File: config.mk
export PLATFORM = asap7
export DESIGN_NAME = bank_write_ctrl
export DESIGN_NICKNAME = d
export VERILOG_FILES = /design/src/rtl/bank_ctrl_pkg.sv /design/src/rtl/bank_busy_tracker.sv /design/src/rtl/bank_write_ctrl.sv
export SDC_FILE = /design/constraint.sdc
export NUM_CORES = 1
export LEC_CHECK = 0
export BUFFER_PORTS_ARGS = -buffer_cell BUFx2_ASAP7_75t_R
export CELL_PAD_IN_SITES_DETAIL_PLACEMENT = 1
export CELL_PAD_IN_SITES_GLOBAL_PLACEMENT = 2
export CORE_UTILIZATION = 38
export CORNER = BC
export DETAILED_ROUTE_END_ITERATION = 6
export PLACE_DENSITY = 0.88
export SETUP_SLACK_MARGIN = 15.0
export SYNTH_ARGS = -nofsm -noshare
export SYNTH_HDL_FRONTEND = slang
export SYNTH_HIERARCHICAL = 1
export SYNTH_MINIMUM_KEEP_SIZE = 0
export SYNTH_SLANG_ARGS = --single-unit
File: constraint.sdc
# times in ps, capacitances in fF
create_clock -name clk -period 360 [get_ports clk]
set_input_delay 90 -clock clk [delete_from_list [all_inputs] [get_ports clk]]
set_output_delay 90 -clock clk [all_outputs]
set_load 3 [all_outputs]
File: src/rtl/bank_ctrl_pkg.sv
// Shared types and constants for the spectrogram channel-memory bank writer and readout.
package bank_ctrl_pkg;

  localparam int unsigned BANK_DEPTH = 200;
  localparam int unsigned ADDR_W     = 9;
  localparam int unsigned IDX_W      = 8;
  localparam int unsigned POST_W     = 8;
  localparam int unsigned DROP_W     = 8;

  typedef logic [IDX_W-1:0] bank_idx_t;
  typedef logic             bank_sel_t;

  // Memory address as seen by the channel-memory banks: {bank, idx}.
  typedef struct packed {
    bank_sel_t bank;
    bank_idx_t idx;
  } wr_addr_t;

  typedef enum logic [1:0] {
    IDLE  = 2'd0,
    FILL  = 2'd1,
    TAIL  = 2'd2,
    STALL = 2'd3
  } wr_state_e;

endpackage

File: src/rtl/bank_busy_tracker.sv
// Per-bank busy flags: set when a bank is handed to readout, cleared by rd_done; set wins.
module bank_busy_tracker (
  input  logic       clk,
  input  logic       reset,
  input  logic [1:0] set,
  input  logic [1:0] rd_done,
  output logic [1:0] busy
);

  logic [1:0] busy_q, busy_d;

  // Next busy state; a same-cycle set overrides the clear.
  always_comb begin
    busy_d = (busy_q & ~rd_done) | set;
  end

  // Busy register.
  always_ff @(posedge clk) begin
    if (reset) begin
      busy_q <= 2'b00;
    end else begin
      busy_q <= busy_d;
    end
  end

  assign busy = busy_q;

endmodule

File: src/rtl/bank_write_ctrl.sv
// Ping-pong write scheduler for the two spectrogram channel-memory banks.
// Optional macro BANK_WRITE_CTRL_DROP_CNT_EN adds drop_clr / drop_cnt (saturating drop counter).
module bank_write_ctrl
  import bank_ctrl_pkg::*;
#(
  parameter int unsigned DATA_W    = 16,
  parameter int unsigned DEPTH     = BANK_DEPTH,
  parameter int unsigned POST_TRIG = 16
) (
  input  logic              clk,
  input  logic              reset,
`ifdef BANK_WRITE_CTRL_DROP_CNT_EN
  input  logic              drop_clr,
  output logic [DROP_W-1:0] drop_cnt,
`endif
  input  logic              trigger,
  input  logic              sample_valid,
  input  logic [DATA_W-1:0] sample_data,
  input  logic [1:0]        rd_done,
  output logic              wr_en,
  output logic [ADDR_W-1:0] wr_addr,
  output logic [DATA_W-1:0] wr_data,
  output logic              bank,
  output logic              bank0_full,
  output logic              bank1_full,
  output logic              memorization_completed,
  output logic [IDX_W-1:0]  idx_final,
  output logic              overflow
);

  localparam bank_idx_t         LAST_IDX  = IDX_W'(DEPTH - 1);
  localparam logic [POST_W-1:0] POST_LAST = POST_W'(POST_TRIG);

  wr_state_e         state_q, state_d;
  bank_idx_t         idx_q, idx_d;
  bank_sel_t         wr_bank_q, wr_bank_d;
  logic [POST_W-1:0] post_q, post_d;

  logic              wr_en_q, wr_en_d;
  wr_addr_t          wr_addr_q, wr_addr_d;
  logic [DATA_W-1:0] wr_data_q, wr_data_d;
  bank_sel_t         bank_q, bank_d;
  logic              full0_q, full0_d;
  logic              full1_q, full1_d;
  logic              comp_q, comp_d;
  bank_idx_t         idx_final_q, idx_final_d;
  logic              overflow_q, overflow_d;

  logic [1:0]        busy;
  logic [1:0]        busy_set_c;
  logic              active_c;
  logic              drop_c;
  logic              last_c;
  bank_sel_t         tgt_c;
  logic [POST_W-1:0] post_inc_c;

  bank_busy_tracker u_busy (
    .clk     (clk),
    .reset   (reset),
    .set     (busy_set_c),
    .rd_done (rd_done),
    .busy    (busy)
  );

  // Next-state, write generation, bank switching and completion.
  always_comb begin
    state_d     = state_q;
    idx_d       = idx_q;
    wr_bank_d   = wr_bank_q;
    post_d      = post_q;
    wr_en_d     = 1'b0;
    wr_addr_d   = wr_addr_q;
    wr_data_d   = wr_data_q;
    bank_d      = bank_q;
    full0_d     = 1'b0;
    full1_d     = 1'b0;
    comp_d      = 1'b0;
    idx_final_d = idx_final_q;
    overflow_d  = overflow_q;
    busy_set_c  = 2'b00;
    active_c    = 1'b0;
    drop_c      = 1'b0;
    last_c      = 1'b0;
    tgt_c       = wr_bank_q;
    post_inc_c  = post_q + POST_W'(1);

    unique case (state_q)
      IDLE: begin
        if (trigger) begin
          if (!busy[wr_bank_q]) begin
            active_c = 1'b1;
          end else if (!busy[~wr_bank_q]) begin
            active_c = 1'b1;
            tgt_c    = ~wr_bank_q;
          end else begin
            state_d = STALL;
            drop_c  = sample_valid;
          end
          if (active_c) begin
            state_d   = FILL;
            wr_bank_d = tgt_c;
          end
        end
      end
      FILL, TAIL: begin
        active_c = 1'b1;
        state_d  = trigger ? FILL : TAIL;
      end
      STALL: begin
        if (!busy[wr_bank_q]) begin
          active_c = 1'b1;
          state_d  = trigger ? FILL : TAIL;
        end else begin
          drop_c = sample_valid;
        end
      end
      default: state_d = IDLE;
    endcase

    // The post window counts valid samples seen since the last trigger-high sample.
    if (trigger) begin
      post_d = '0;
    end

    if (drop_c) begin
      overflow_d = 1'b1;
      if (!trigger) begin
        post_d = post_inc_c;
        if (post_inc_c == POST_LAST) begin
          state_d = IDLE;
          post_d  = '0;
        end
      end
    end

    if (active_c && sample_valid) begin
      wr_en_d   = 1'b1;
      wr_addr_d = '{bank: tgt_c, idx: idx_q};
      wr_data_d = sample_data;
      bank_d    = tgt_c;
      idx_d     = idx_q + IDX_W'(1);
      last_c    = !trigger && (post_inc_c == POST_LAST);
      if (!trigger) begin
        post_d = post_inc_c;
      end
      if (idx_q == LAST_IDX) begin
        full0_d           = (tgt_c == 1'b0);
        full1_d           = (tgt_c == 1'b1);
        busy_set_c[tgt_c] = 1'b1;
        wr_bank_d         = ~tgt_c;
        idx_d             = '0;
        if (busy[~tgt_c]) begin
          state_d = STALL;
        end
      end
      if (last_c) begin
        comp_d            = 1'b1;
        idx_final_d       = idx_q;
        busy_set_c[tgt_c] = 1'b1;
        wr_bank_d         = ~tgt_c;
        idx_d             = '0;
        post_d            = '0;
        state_d           = IDLE;
      end
    end
  end

  // State and output registers.
  always_ff @(posedge clk) begin
    if (reset) begin
      state_q     <= IDLE;
      idx_q       <= '0;
      wr_bank_q   <= 1'b0;
      post_q      <= '0;
      wr_en_q     <= 1'b0;
      wr_addr_q   <= '0;
      wr_data_q   <= '0;
      bank_q      <= 1'b0;
      full0_q     <= 1'b0;
      full1_q     <= 1'b0;
      comp_q      <= 1'b0;
      idx_final_q <= '0;
      overflow_q  <= 1'b0;
    end else begin
      state_q     <= state_d;
      idx_q       <= idx_d;
      wr_bank_q   <= wr_bank_d;
      post_q      <= post_d;
      wr_en_q     <= wr_en_d;
      wr_addr_q   <= wr_addr_d;
      wr_data_q   <= wr_data_d;
      bank_q      <= bank_d;
      full0_q     <= full0_d;
      full1_q     <= full1_d;
      comp_q      <= comp_d;
      idx_final_q <= idx_final_d;
      overflow_q  <= overflow_d;
    end
  end

`ifdef BANK_WRITE_CTRL_DROP_CNT_EN
  logic [DROP_W-1:0] drop_cnt_q, drop_cnt_d;

  // Saturating dropped-sample count; a same-cycle clear wins over a drop.
  always_comb begin
    drop_cnt_d = drop_cnt_q;
    if (drop_clr) begin
      drop_cnt_d = '0;
    end else if (drop_c && (drop_cnt_q != {DROP_W{1'b1}})) begin
      drop_cnt_d = drop_cnt_q + DROP_W'(1);
    end
  end

  // Drop counter register.
  always_ff @(posedge clk) begin
    if (reset) begin
      drop_cnt_q <= '0;
    end else begin
      drop_cnt_q <= drop_cnt_d;
    end
  end

  assign drop_cnt = drop_cnt_q;
`endif

  assign wr_en                  = wr_en_q;
  assign wr_addr                = wr_addr_q;
  assign wr_data                = wr_data_q;
  assign bank                   = bank_q;
  assign bank0_full             = full0_q;
  assign bank1_full             = full1_q;
  assign memorization_completed = comp_q;
  assign idx_final              = idx_final_q;
  assign overflow               = overflow_q;

endmodule

# == Word level (Yosys, flattened, before mapping) ==
# Index checks and enable logic that the tools add are counted.
# word_totals
regBits,59
latchBits,0
ramBits,0
mem_bits_ro,0
in_bits,22
word_cells,102
memories,0
# classes
addsub,2
multipliers,0
div,0
magnitude_cmp,5
eq_ne,5
shifts,0
mux,59
bitwise,8
reduce_logical,9
# op_table
operator,n
two-way mux 8 bit,9
two-way mux 2 bit,17
two-way mux 1 bit,29
"adder 8 x 1 -> 8 bit, second input constant",2
"equality test 8 x 5 -> 1 bit, second input constant",1
"equality test 8 bit, second input constant",1
"< comparator 1 x 2 -> 1 bit, second input constant",4
one-hot mux 2 bit (3 select lines),1
"equality test 2 bit, second input constant",2
NOT 1 bit,4
OR 2 bit,2
OR reduction 2 bit,2
logical AND 1 bit,3
one-hot mux 1 bit (3 select lines),1
OR reduction 3 bit,1
bitwise AND 2 bit,1
"equality test 2 x 1 -> 1 bit, second input constant",1
logical NOT 2 bit,1
NOT 2 bit,1
one-hot mux 1 bit (2 select lines),1
AND reduction 2 bit,1
demux 1 bit (select 1 bit),1
"greater-or-equal comparator 1 bit, second input constant",1
logical NOT 1 bit,1

# == Longest topological paths before layout ==
# Gate-level depths: netlist of run 1.
# depth
ltp_word,17
depth_mapped,8
depth_no_buf,7

# == Modules after synthesis ==
# The synthesis of run 1 kept the hierarchy.
# by_module_without_submodules
module,n_inst,cells_each,area_each_um2
bank_write_ctrl,1,288,37.952
bank_busy_tracker,1,9,1.094

# == Worst setup path before layout of run 1 ==
# No wires, ideal clock.
# synth_path
path_kind,in2reg
from,input port trigger
to,register idx_q[3]
setup_ps,15.4
arrival_ps,219.9
required_time_ps,344.6
setup_slack_ps,124.7
cell_stages,6
n_path_buf,2
cell_sequence,BUFx8 AOI21x1 AO211x2 BUFx2 OR3x1 AND4x1
# synth_between
elab_chain_cells,3
elab_cells_between_ends,6
classes_between,mux: 3; reduce/logical: 3
# synth_rtl
element,line,rtl
start: declaration,bank_write_ctrl.sv:16,"input logic trigger,"
two-way mux 1 bit / logical NOT 1 bit (equally long branches),n/a,
one-hot mux 1 bit (3 select lines) / logical AND 1 bit (equally long branches),"bank_write_ctrl.sv:87, bank_write_ctrl.sv:142",
logical AND 1 bit / two-way mux 8 bit (equally long branches),"bank_write_ctrl.sv:136, bank_write_ctrl.sv:156",
end signal: assignment,bank_write_ctrl.sv:186,idx_q <= idx_d;
end: declaration,bank_write_ctrl.sv:35,"bank_idx_t idx_q, idx_d;"
# Parallel ways exist; a longest one is shown, timed or not.
# A chain may end at the register's enable or synchronous reset.

# == Final worst setup path of run 1 ==
# layout_path
from,register u_busy.busy_q[0] (netlist: u_busy/busy[0])
to,"register wr_addr_q, in the netlist wr_addr[6]"
# layout_between
elab_chain_cells,9
elab_cells_between_ends,12
classes_between,mux: 11; reduce/logical: 1
# layout_rtl
element,line,rtl
start: declaration,bank_busy_tracker.sv:10,"logic [1:0] busy_q, busy_d;"
start signal: assignment,bank_busy_tracker.sv:22,busy_q <= busy_d;
two-way mux 1 bit (not written as such) (2 in series),bank_write_ctrl.sv:92,end else if (!busy[~wr_bank_q]) begin
two-way mux 1 bit,bank_write_ctrl.sv:92,
two-way mux 1 bit,bank_write_ctrl.sv:90,if (!busy[wr_bank_q]) begin
two-way mux 1 bit,bank_write_ctrl.sv:89,if (trigger) begin
two-way mux 1 bit,bank_write_ctrl.sv:87,unique case (state_q)
two-way mux 1 bit,bank_write_ctrl.sv:89,
one-hot mux 1 bit (3 select lines) *,bank_write_ctrl.sv:87,
logical AND 1 bit *,bank_write_ctrl.sv:136,if (active_c && sample_valid) begin
end signal: assignment,bank_write_ctrl.sv:190,wr_addr_q <= wr_addr_d;
end: declaration,bank_write_ctrl.sv:40,"wr_addr_t wr_addr_q, wr_addr_d;"
# Mark *: on every way between the ends. The rest lies on a longest branch, timed or not. The select of a mux whose other input is x is not followed.

==> impl_metrics.toml, run 1 <==
[worst_setup_path]
slowest_delay_ps = 65
critical_path.max_fanout = 15
cp_num_buf_inv = 2
critical_path.cell_chain = "INVx1 > AND2x2 > AO21x1 > AOI211x1 > BUFx3 > NAND2x1 > OA211x2"
crit_family = "compound AO/OA/AOI/OAI gates"
required_ps = 397
setup.worst_path.class = "register to register"
end_kind = "register"
critPathArrivalTime_ps = 305
crit_path_start_kind = "register"
cpMaxStageDelayCell = "AOI211x1"

[floorplanning]
rows = 37
die-height_um = 12.1
die_area_um2 = 147
start_util_pct = 38.7
core-area_um2 = 101
ioPinCount = 61
dieWidth_um = 12.1

[power_and_ir_drop]
p_clk_share_pct = 33.0
p_int_uw = 360
vdd_ir_drop_max_mv = 3.01
power_density_nw_per_um2 = 10800
p_leak_uw = 0.0270
power_frac_comb_pct = 13.3
power.share.sequential_pct = 53.6
power.net_switching_uw = 130
swShare_pct = 26.5

[cts]
cts.repair.resized = 0
cts_max_level = 3
cts_setup_buffers = 0
clk_path_buf_depth = 2
cts_tree = "built"
clk_pin_slew_worst_paths_ps = 23
clock_latency_ps = 45
root_buffer = "BUFx2"
numClockSinks = 59
cts_buffers = 9
ctsHoldBuffers = 0

[placement]
gp_congestion = 0.542
dpl_cell_area_um2 = 44.0
dpl.hpwl_um = 546
port-buffer-count = 60

[final_layout]
fill_cells = 669
antenna_cells = 0
fin_area_um2 = 45.4
area_growth_pct = 16.2
drive_above_1_share_pct = 42.1
final_util_pct = 45.0
fin_nets = 373

[drt]
wl_um = 739
via_per_inst = 6.18
num_vias = 2657
firstDrtPassIters = 3
wl_per_cell_um = 1.72
first_iter_violations = 79
antenna_left = 0
drcViolationCount = 0

[grt]
gr-usage-all-layers_pct = 6.47
grt_pass1_vias = 2682
grt_pass1_wl_um = 1230
grt.overflow.total = 0
grt_max_degree = 38

[outcome]
status = "completed"

[run]
maxCapViolCount = 0

[timing]
fmax_ghz = 3.72
finalHoldViolCount = 0
fin_hold_ws_ps = 35.6
rsz0062_at_grt = "no"
fin_setup_tns_ps = 0
skew_ps = 4.17
worst_pin_slew_ps = 110
timing.final.crit_share_pct = 74.6
slew-limit-headroom_pct = 65.8
maxSlewViolCount = 0
min_period_ps = 269
setup_viol = 0

[logic_synthesis]
synthDistinctLibCells = 33
synth_flop_cell = "DFFHQNx1"
ys_ff_latch = 59
synthCells = 297
ys_async_sr_fraction_pct = 0
synth.avg_cell_area_um2 = 0.131
syn-cell-area_um2 = 39.0
ys_warn_count = 33
seq_area_frac_synth_pct = 44.1
synth_fp_nets = 319

[min_path]
hold_path_class = "register to register"
-- cell type report --
class                   count  area, µm²  share of cell area [%]
inverters                  56       2.46                    5.43
flip-flops and latches     59       17.2                    37.9
well taps                  74       2.16                    4.76
clock buffers              15       1.30                    2.86
multi-input cells         164       17.7                    39.0
repair buffers             61       4.46                    9.84
clock inverters             1     0.0729                   0.161
-- cells in the mapped netlist (all sizes together), types with 2 or more instances --
| library cell | count | area [µm²] |
|---|---|---|
| DFFHQN | 59 | 17.2 |
| OR3 | 8 | 0.700 |
| AO21 | 11 | 0.962 |
| AND3 | 9 | 0.787 |
| AND4 | 3 | 0.321 |
| AOI211 | 5 | 0.875 |
| AOI21 | 7 | 0.816 |
| OR5 | 3 | 0.350 |
| OR4 | 7 | 0.758 |
| BUF | 18 | 1.68 |
| OAI21 | 6 | 0.700 |
| NAND2 | 15 | 1.43 |
| OR2 | 21 | 1.84 |
| OA211 | 27 | 3.15 |
| INV | 56 | 2.46 |
| OA21 | 5 | 0.510 |
| NOR2 | 8 | 0.700 |
| AND2 | 9 | 0.787 |
| AO32 | 4 | 0.467 |
| OAI22 | 9 | 1.31 |
| AO211 | 2 | 0.467 |
-- cell usage in the layout (no fill, tap or decap), drive strengths merged, types with 8 or more instances in the layout --
master and n:
OR3 8, BUF 76, OAI22 9, NOR2 8, OA211 27, AND2 9
NAND2 15, AO21 11, INV 57, AND3 9, OR2 21, DFFHQN 59
-- final timing paths --
path | from | end | slack (ps) | depth (start not counted)
setup / recovery | u_busy/busy[0] | wr_addr[6] | 91 | 7
hold / removal | idx_final[2] | idx_final[2] | 36 | 1
setup reg to reg | u_busy/busy[0] | wr_addr[6] | 91 | 7
hold reg to reg | idx_final[2] | idx_final[2] | 36 | 1
-- sequential cells by signal, indices dropped and copies added (netlist names) --
name / flops
state_q: 2
bank: 1
wr_en: 1
idx_final: 8
idx_q: 8
wr_data: 16
u_busy/busy: 2
post_q: 8
bank1_full: 1
wr_addr: 8
bank0_full: 1
wr_bank_q: 1
memorization_completed: 1
overflow: 1
-- power by group through the flow --
stage | registers (µW) | clock network, µW | logic, µW
after floorplan | 270 | 0 | 52.4
after global routing | 263 | 174 | 68.8
after CTS | 263 | 165 | 66.1
after global placement | 273 | 0 | 65.3
final | 263 | 162 | 65.4
after detailed placement | 273 | 0 | 66.0
-- routing by layer --
| metal | global-route usage (%) | routed length, µm |
|---|---|---|
| M6 | 0 | 0 |
| M2 | 14.2 | 309 |
| M4 | 2.53 | 48 |
| M5 | 2.92 | 38 |
| M7 | 0 | 0 |
| M3 | 12.2 | 341 |
-- through the flow --
| stage | power (µW) | cells | worst slack [ps] |
|---|---|---|---|
| final | 490 | 430 | 91.5 |
| after global routing | 507 | 430 | 80.1 |
| after global placement | 338 | 414 | 91.0 |
| after CTS | 494 | 430 | 92.4 |
| after detailed placement | 339 | 414 | 88.9 |
| after floorplan | 323 | 297 | 125 |
-- logic make-up (layout without fill, tap and decap cells) --
kind of cell	count (synthesis)	in the layout	synth area share [%]
buffers and inverters	74	133	10.6
and+or+nand+nor	85	85	20.5
AOI/OAI and AO/OA	77	77	24.0
DFF	59	59	44.1
xor gates and xnor gates	2	2	0.822
No activity file was read; power rests on OpenSTA's default activity.
==> run 2: changes to the inputs <==
- CORE_UTILIZATION: 38 -> 36
- PLACE_DENSITY: 0.88 -> 0.85
- clock period: 360 -> 257 ps (I/O delays scaled with it)
==> run 2 against run 1 <==
Against the previous run: sequential power grew 39%; utilization is 1.6 points lower; clock power increased by 43%; maximum frequency increased by 20%; global-route usage fell by 0.19 points; register-to-register slack worse by 59 ps; critical endpoint is now idx_final[1]; largest cell class unchanged; critical path depth is 2 lower.
==> impl_metrics.toml, run 2 (synthesized netlist as in run 1, its figures left out) <==
[grt]
grt_pass1_wl_um = 1250
gr-usage-all-layers_pct = 6.28
grt_pass1_vias = 2717
grt.overflow.total = 0
grt_max_degree = 33

[placement]
dpl.hpwl_um = 568
dp.cells = 423
dpl_cell_area_um2 = 44.7
port-buffer-count = 60
gp_congestion = 0.526

[worst_setup_path]
setup.worst_path.class = "register to register"
critical_path.max_fanout = 9
required_ps = 289
crit_path_start_kind = "register"
critPathArrivalTime_ps = 257
end_kind = "register"

[timing]
finalHoldViolCount = 0
setup_viol = 0
rsz0062_at_grt = "no"
skew_ps = 4.08
fin_setup_tns_ps = 0
fmax_ghz = 4.45
maxSlewViolCount = 0
worst_pin_slew_ps = 91.5
timing.final.crit_share_pct = 87.4
min_period_ps = 225
fin_hold_ws_ps = 35.9
slew-limit-headroom_pct = 71.4

[floorplanning]
die-height_um = 12.4
dieWidth_um = 12.4
rows = 38
ioPinCount = 61
start_util_pct = 36.7
core-area_um2 = 106
die_area_um2 = 154

[run]
maxCapViolCount = 0

[drt]
wl_um = 759
wl_per_cell_um = 1.73
via_per_inst = 6.25
num_vias = 2745
first_iter_violations = 72
antenna_left = 0
drcViolationCount = 0
firstDrtPassIters = 3

[final_layout]
final_util_pct = 43.4
drive_above_1_share_pct = 43.3
multi_input_area_um2 = 17.7
seq_area_um2 = 17.2
layout_common_cells = "BUFx2, DFFHQNx1, INVx1"
fin_area_um2 = 46.1
fin_nets = 380
antenna_cells = 0
area_growth_pct = 18.1
fill_cells = 718
stdcell_count = 439
layout_commonest_cell = "BUFx2"
largest_reg_flops = 16

[cts]
ctsHoldBuffers = 0
cts.repair.resized = 0
clk_pin_slew_worst_paths_ps = 24
cts_tree = "built"
cts_setup_buffers = 0
clock_latency_ps = 45
numClockSinks = 59
cts_buffers = 9
cts_max_level = 3
root_buffer = "BUFx2"
clk_path_buf_depth = 2

[power_and_ir_drop]
p_leak_uw = 0.0278
swShare_pct = 27.6
power_frac_comb_pct = 13.9
p_clk_share_pct = 33.4
p_int_uw = 503
power.share.sequential_pct = 52.7
vdd_ir_drop_max_mv = 4.01
power.net_switching_uw = 192
power_density_nw_per_um2 = 15100

[min_path]
hold_path_class = "input pin to register"

[outcome]
status = "completed"
==> run 2: cell types whose count changed in the layout (fill, tap and decap cells not counted) <==
cell,change
BUFx3,+6
BUFx2,-2
BUFx6f,+1
INVx3,+1
INVx5,+1
==> run 2: stage by stage <==
step                      worst slack (ps)  total power [µW]
after floorplan                       43.5               452
after global placement                32.8               477
after detailed placement              28.5               477
after CTS                             34.7               700
after global routing                  25.3               717
final                                 32.4               695
==> run 2: path summary, 6_finish.rpt <==
kind	from	end	slack, ps	cells past startpoint
hold / removal	reset	bank0_full	36	2
hold reg to reg	idx_final[0]	idx_final[0]	36	1
setup / recovery	post_q[1]	idx_final[1]	32	5
setup reg to reg	post_q[1]	idx_final[1]	32	5
==> run 2: per-layer routing <==
layer / GRT usage [%] / wire length [µm] / vias to the layer above
M1: - / - / 1119
M2: 14.6 / 331 / 1484
M3: 11.5 / 327 / 109
M4: 2.34 / 71 / 33
M5: 2.42 / 28 / 0
M6: 0 / 0 / 0
M7: 0 / 0 / -
==> run 2: power by group through the flow <==
| stage | clock network [µW] | logic [µW] | registers, µW |
|---|---|---|---|
| 2_1_floorplan | 0 | 73.3 | 379 |
| 3_3_place_gp | 0 | 96.9 | 380 |
| 3_5_place_dp | 0 | 97.3 | 380 |
| 4_1_cts | 236 | 97.8 | 366 |
| 5_1_grt | 248 | 102 | 367 |
| 6_report | 232 | 96.6 | 366 |
==> run 2: area by class of cell <==
type	count	area share, %
inverter	56	5.34
timing repair buffer	68	11.1
multi-input combinational	164	38.4
clock buffer	13	2.50
tap	76	4.81
sequential	59	37.3
clock inverter	3	0.537
==> run 2: critical path: stages (launching register included) <==
cell,delay (ps)
DFFHQNx1,49
OR4x2,42
OR5x1,49
AOI211x1,28
NAND2x2,24
OAI22x1,16
==> run 3: changes to the inputs <==
- CTS_BUF_LIST: unset -> BUFx8_ASAP7_75t_R
- SYNTH_HIERARCHICAL: 1 -> unset
- SYNTH_MINIMUM_KEEP_SIZE: 0 -> unset
- clock period: 257 -> 210 ps (I/O delays scaled with it)
==> run 3 against run 2 <==
Against the previous run: count of clock-buffer cells in the layout shrank 2; die area shrank 2.2%; cell area grew 3.0%; via count grew 2.3%; register-to-register slack lost 14 ps; combinational power grew 26%; clock power grew 72%; hold slack lost 2.6 ps; global-route usage grew 0.24 points; non-clock buffer count grew 14; synthesized area shrank 2.6%; utilization grew 3.2 points; critical path type unchanged.
==> impl_metrics.toml, run 3 <==
[floorplanning]
start_util_pct = 37.3
dieWidth_um = 12.3
rows = 37
die-height_um = 12.3
die_area_um2 = 151
core-area_um2 = 102
ioPinCount = 61

[grt]
grt.overflow.total = 0
gr-usage-all-layers_pct = 6.52
grt_pass1_wl_um = 1260
grt_pass1_vias = 2789
grt_max_degree = 23

[placement]
gp_congestion = 0.514
port-buffer-count = 60
dpl.hpwl_um = 597
dpl_cell_area_um2 = 45.3

[cts]
clk_pin_slew_worst_paths_ps = 11
cts_tree = "built"
numClockSinks = 59
root_buffer = "BUFx8"
cts.repair.resized = 0
cts_buffers = 9
clk_path_buf_depth = 2
clock_latency_ps = 40
cts_max_level = 3

[min_path]
hold_path_class = "input pin to register"
min_to = "u_busy.busy[0]"
holdPathStages = 3
worstHoldStart = "rd_done[0]"

[power_and_ir_drop]
p_int_uw = 745
power_frac_comb_pct = 12.5
power_density_nw_per_um2 = 20500
power.share.sequential_pct = 46.5
vdd_ir_drop_max_mv = 6.17
power_uw = 976
swShare_pct = 23.7
power.net_switching_uw = 232
p_clk_share_pct = 41.0
p_leak_uw = 0.0308

[timing]
setup_viol = 0
rsz0062_at_grt = "no"
fmax_ghz = 5.23
worst_pin_slew_ps = 44.4
fin_setup_tns_ps = 0
fin_hold_ws_ps = 33.3
finalHoldViolCount = 0
skew_ps = 2.31
min_period_ps = 191
slew-limit-headroom_pct = 86.1
maxSlewViolCount = 0
timing.final.crit_share_pct = 91.1

[drt]
wl_m4_um = 55
wirelength_m2_um = 334
drcViolationCount = 0
wl_m3_um = 362
first_iter_violations = 38
firstDrtPassIters = 3
wl_per_cell_um = 1.75
num_vias = 2808
via_per_inst = 6.27
wl_um = 783
antenna_left = 0

[outcome]
status = "completed"

[worst_setup_path]
r2r_end = "wr_bank_q"
slowest_delay_ps = 43
r2r-start = "post_q[1]"
cp_num_buf_inv = 0
crit_family = "simple AND/OR/NAND/NOR gates"
critical_path.cell_chain = "OR4x2 > OR5x1 > OR4x1 > OA211x2 > OA21x2"
path_depth = 5
cpMaxStageDelayCell = "DFFHQNx1"
ff2ff_setup_slack_ps = 19
critical_path.max_fanout = 3
setup.worst_path.class = "register to register"
rr_worst_depth = 5
required_ps = 244
end_kind = "register"
crit_path_start_kind = "register"
startpoint = "post_q[1]"
critPathArrivalTime_ps = 225

[logic_synthesis]
ys_async_sr_fraction_pct = 0
synthDistinctLibCells = 33
synth_flop_cell = "DFFHQNx1"
syn-cell-area_um2 = 38.0
synthCells = 292
ys_warn_count = 1
seq_area_frac_synth_pct = 45.2
synth.avg_cell_area_um2 = 0.130
netlist_top_cells_area = "DFFHQNx1, OA211x2, INVx1"
synth_fp_nets = 314
yosysTopAreaCell = "DFFHQNx1"
synth_most_common_cell = "DFFHQNx1"
synth_commonest_cells = "DFFHQNx1, INVx1, OA211x2"
synth_top_area_share_pct = 45.2
ys_ff_latch = 59

[final_layout]
antenna_cells = 0
layout_commonest_cell = "BUFx2"
area_growth_pct = 24.9
fin_nets = 392
layout_common_cells = "BUFx2, DFFHQNx1, INVx1"
largest_reg_flops = 16
drive_above_1_share_pct = 48.7
final_util_pct = 46.6
fin_area_um2 = 47.5

[run]
maxCapViolCount = 0
-- run 3: layer usage --
layer / up-vias / part of all wire, % / track usage (%)
M2: 1494 / 43 / 14.7
M1: 1152 / - / -
M3: 122 / 46 / 12.3
M7: - / 0 / 0
M5: 0 / 4.0 / 2.61
M6: 0 / 0 / 0
M4: 40 / 7.0 / 2.47
-- run 3: timing repair --
action                     CTS  global route
hold buffers                 0             0
setup endpoints to repair    1             0
setup buffers                1             0
-- run 3: how the worst max path moves through the flow --
| stage | to | slack [ps] |
|---|---|---|
| floorplan | wr_bank_q | 13 |
| global placement | wr_bank_q | 8 |
| detailed placement | wr_bank_q | 8 |
| CTS | wr_bank_q | 19 |
| global route | wr_bank_q | 15 |
| finish | wr_bank_q | 19 |
-- run 3: layout make-up --
type,instances,area (µm²)
Clock buffer,11,1.92
Clock inverter,4,0.219
Fill cell,704,54.5
Inverter,55,2.42
Multi-Input combinational cell,163,17.2
Sequential cell,59,17.2
Tap cell,74,2.16
Timing Repair Buffer,82,6.36
-- run 3: cell families after synthesis --
family,synth area share (%)
flip-flops,45.2
XOR/XNOR,1.27
buffers and inverters,9.74
AND/OR/NAND/NOR,20.2
AO/OA/AOI/OAI,23.6
-- run 3: per-stage QoR --
stage / cells / worst slack (ps)
detailed placement: 432 / 7.82
global route: 448 / 15.2
floorplan: 292 / 12.9
finish: 448 / 18.8
CTS: 448 / 18.6
global placement: 432 / 7.81
-- run 3: worst register-to-register path: cells and delay by family, from the launching register on --
| kind | cells | stage delay, ps |
|---|---|---|
| flip-flops | 1 | 43 |
| AO/OA/AOI/OAI | 2 | 46 |
| AND/OR/NAND/NOR | 3 | 96 |
-- run 3: power by group through the flow --
stage               Sequential, µW  Clock, µW  Combinational (µW)
floorplan                      466          0                87.8
finish                         454        400                 122
global route                   454        421                 128
detailed placement             466          0                 123
global placement               466          0                 122
CTS                            454        406                 124
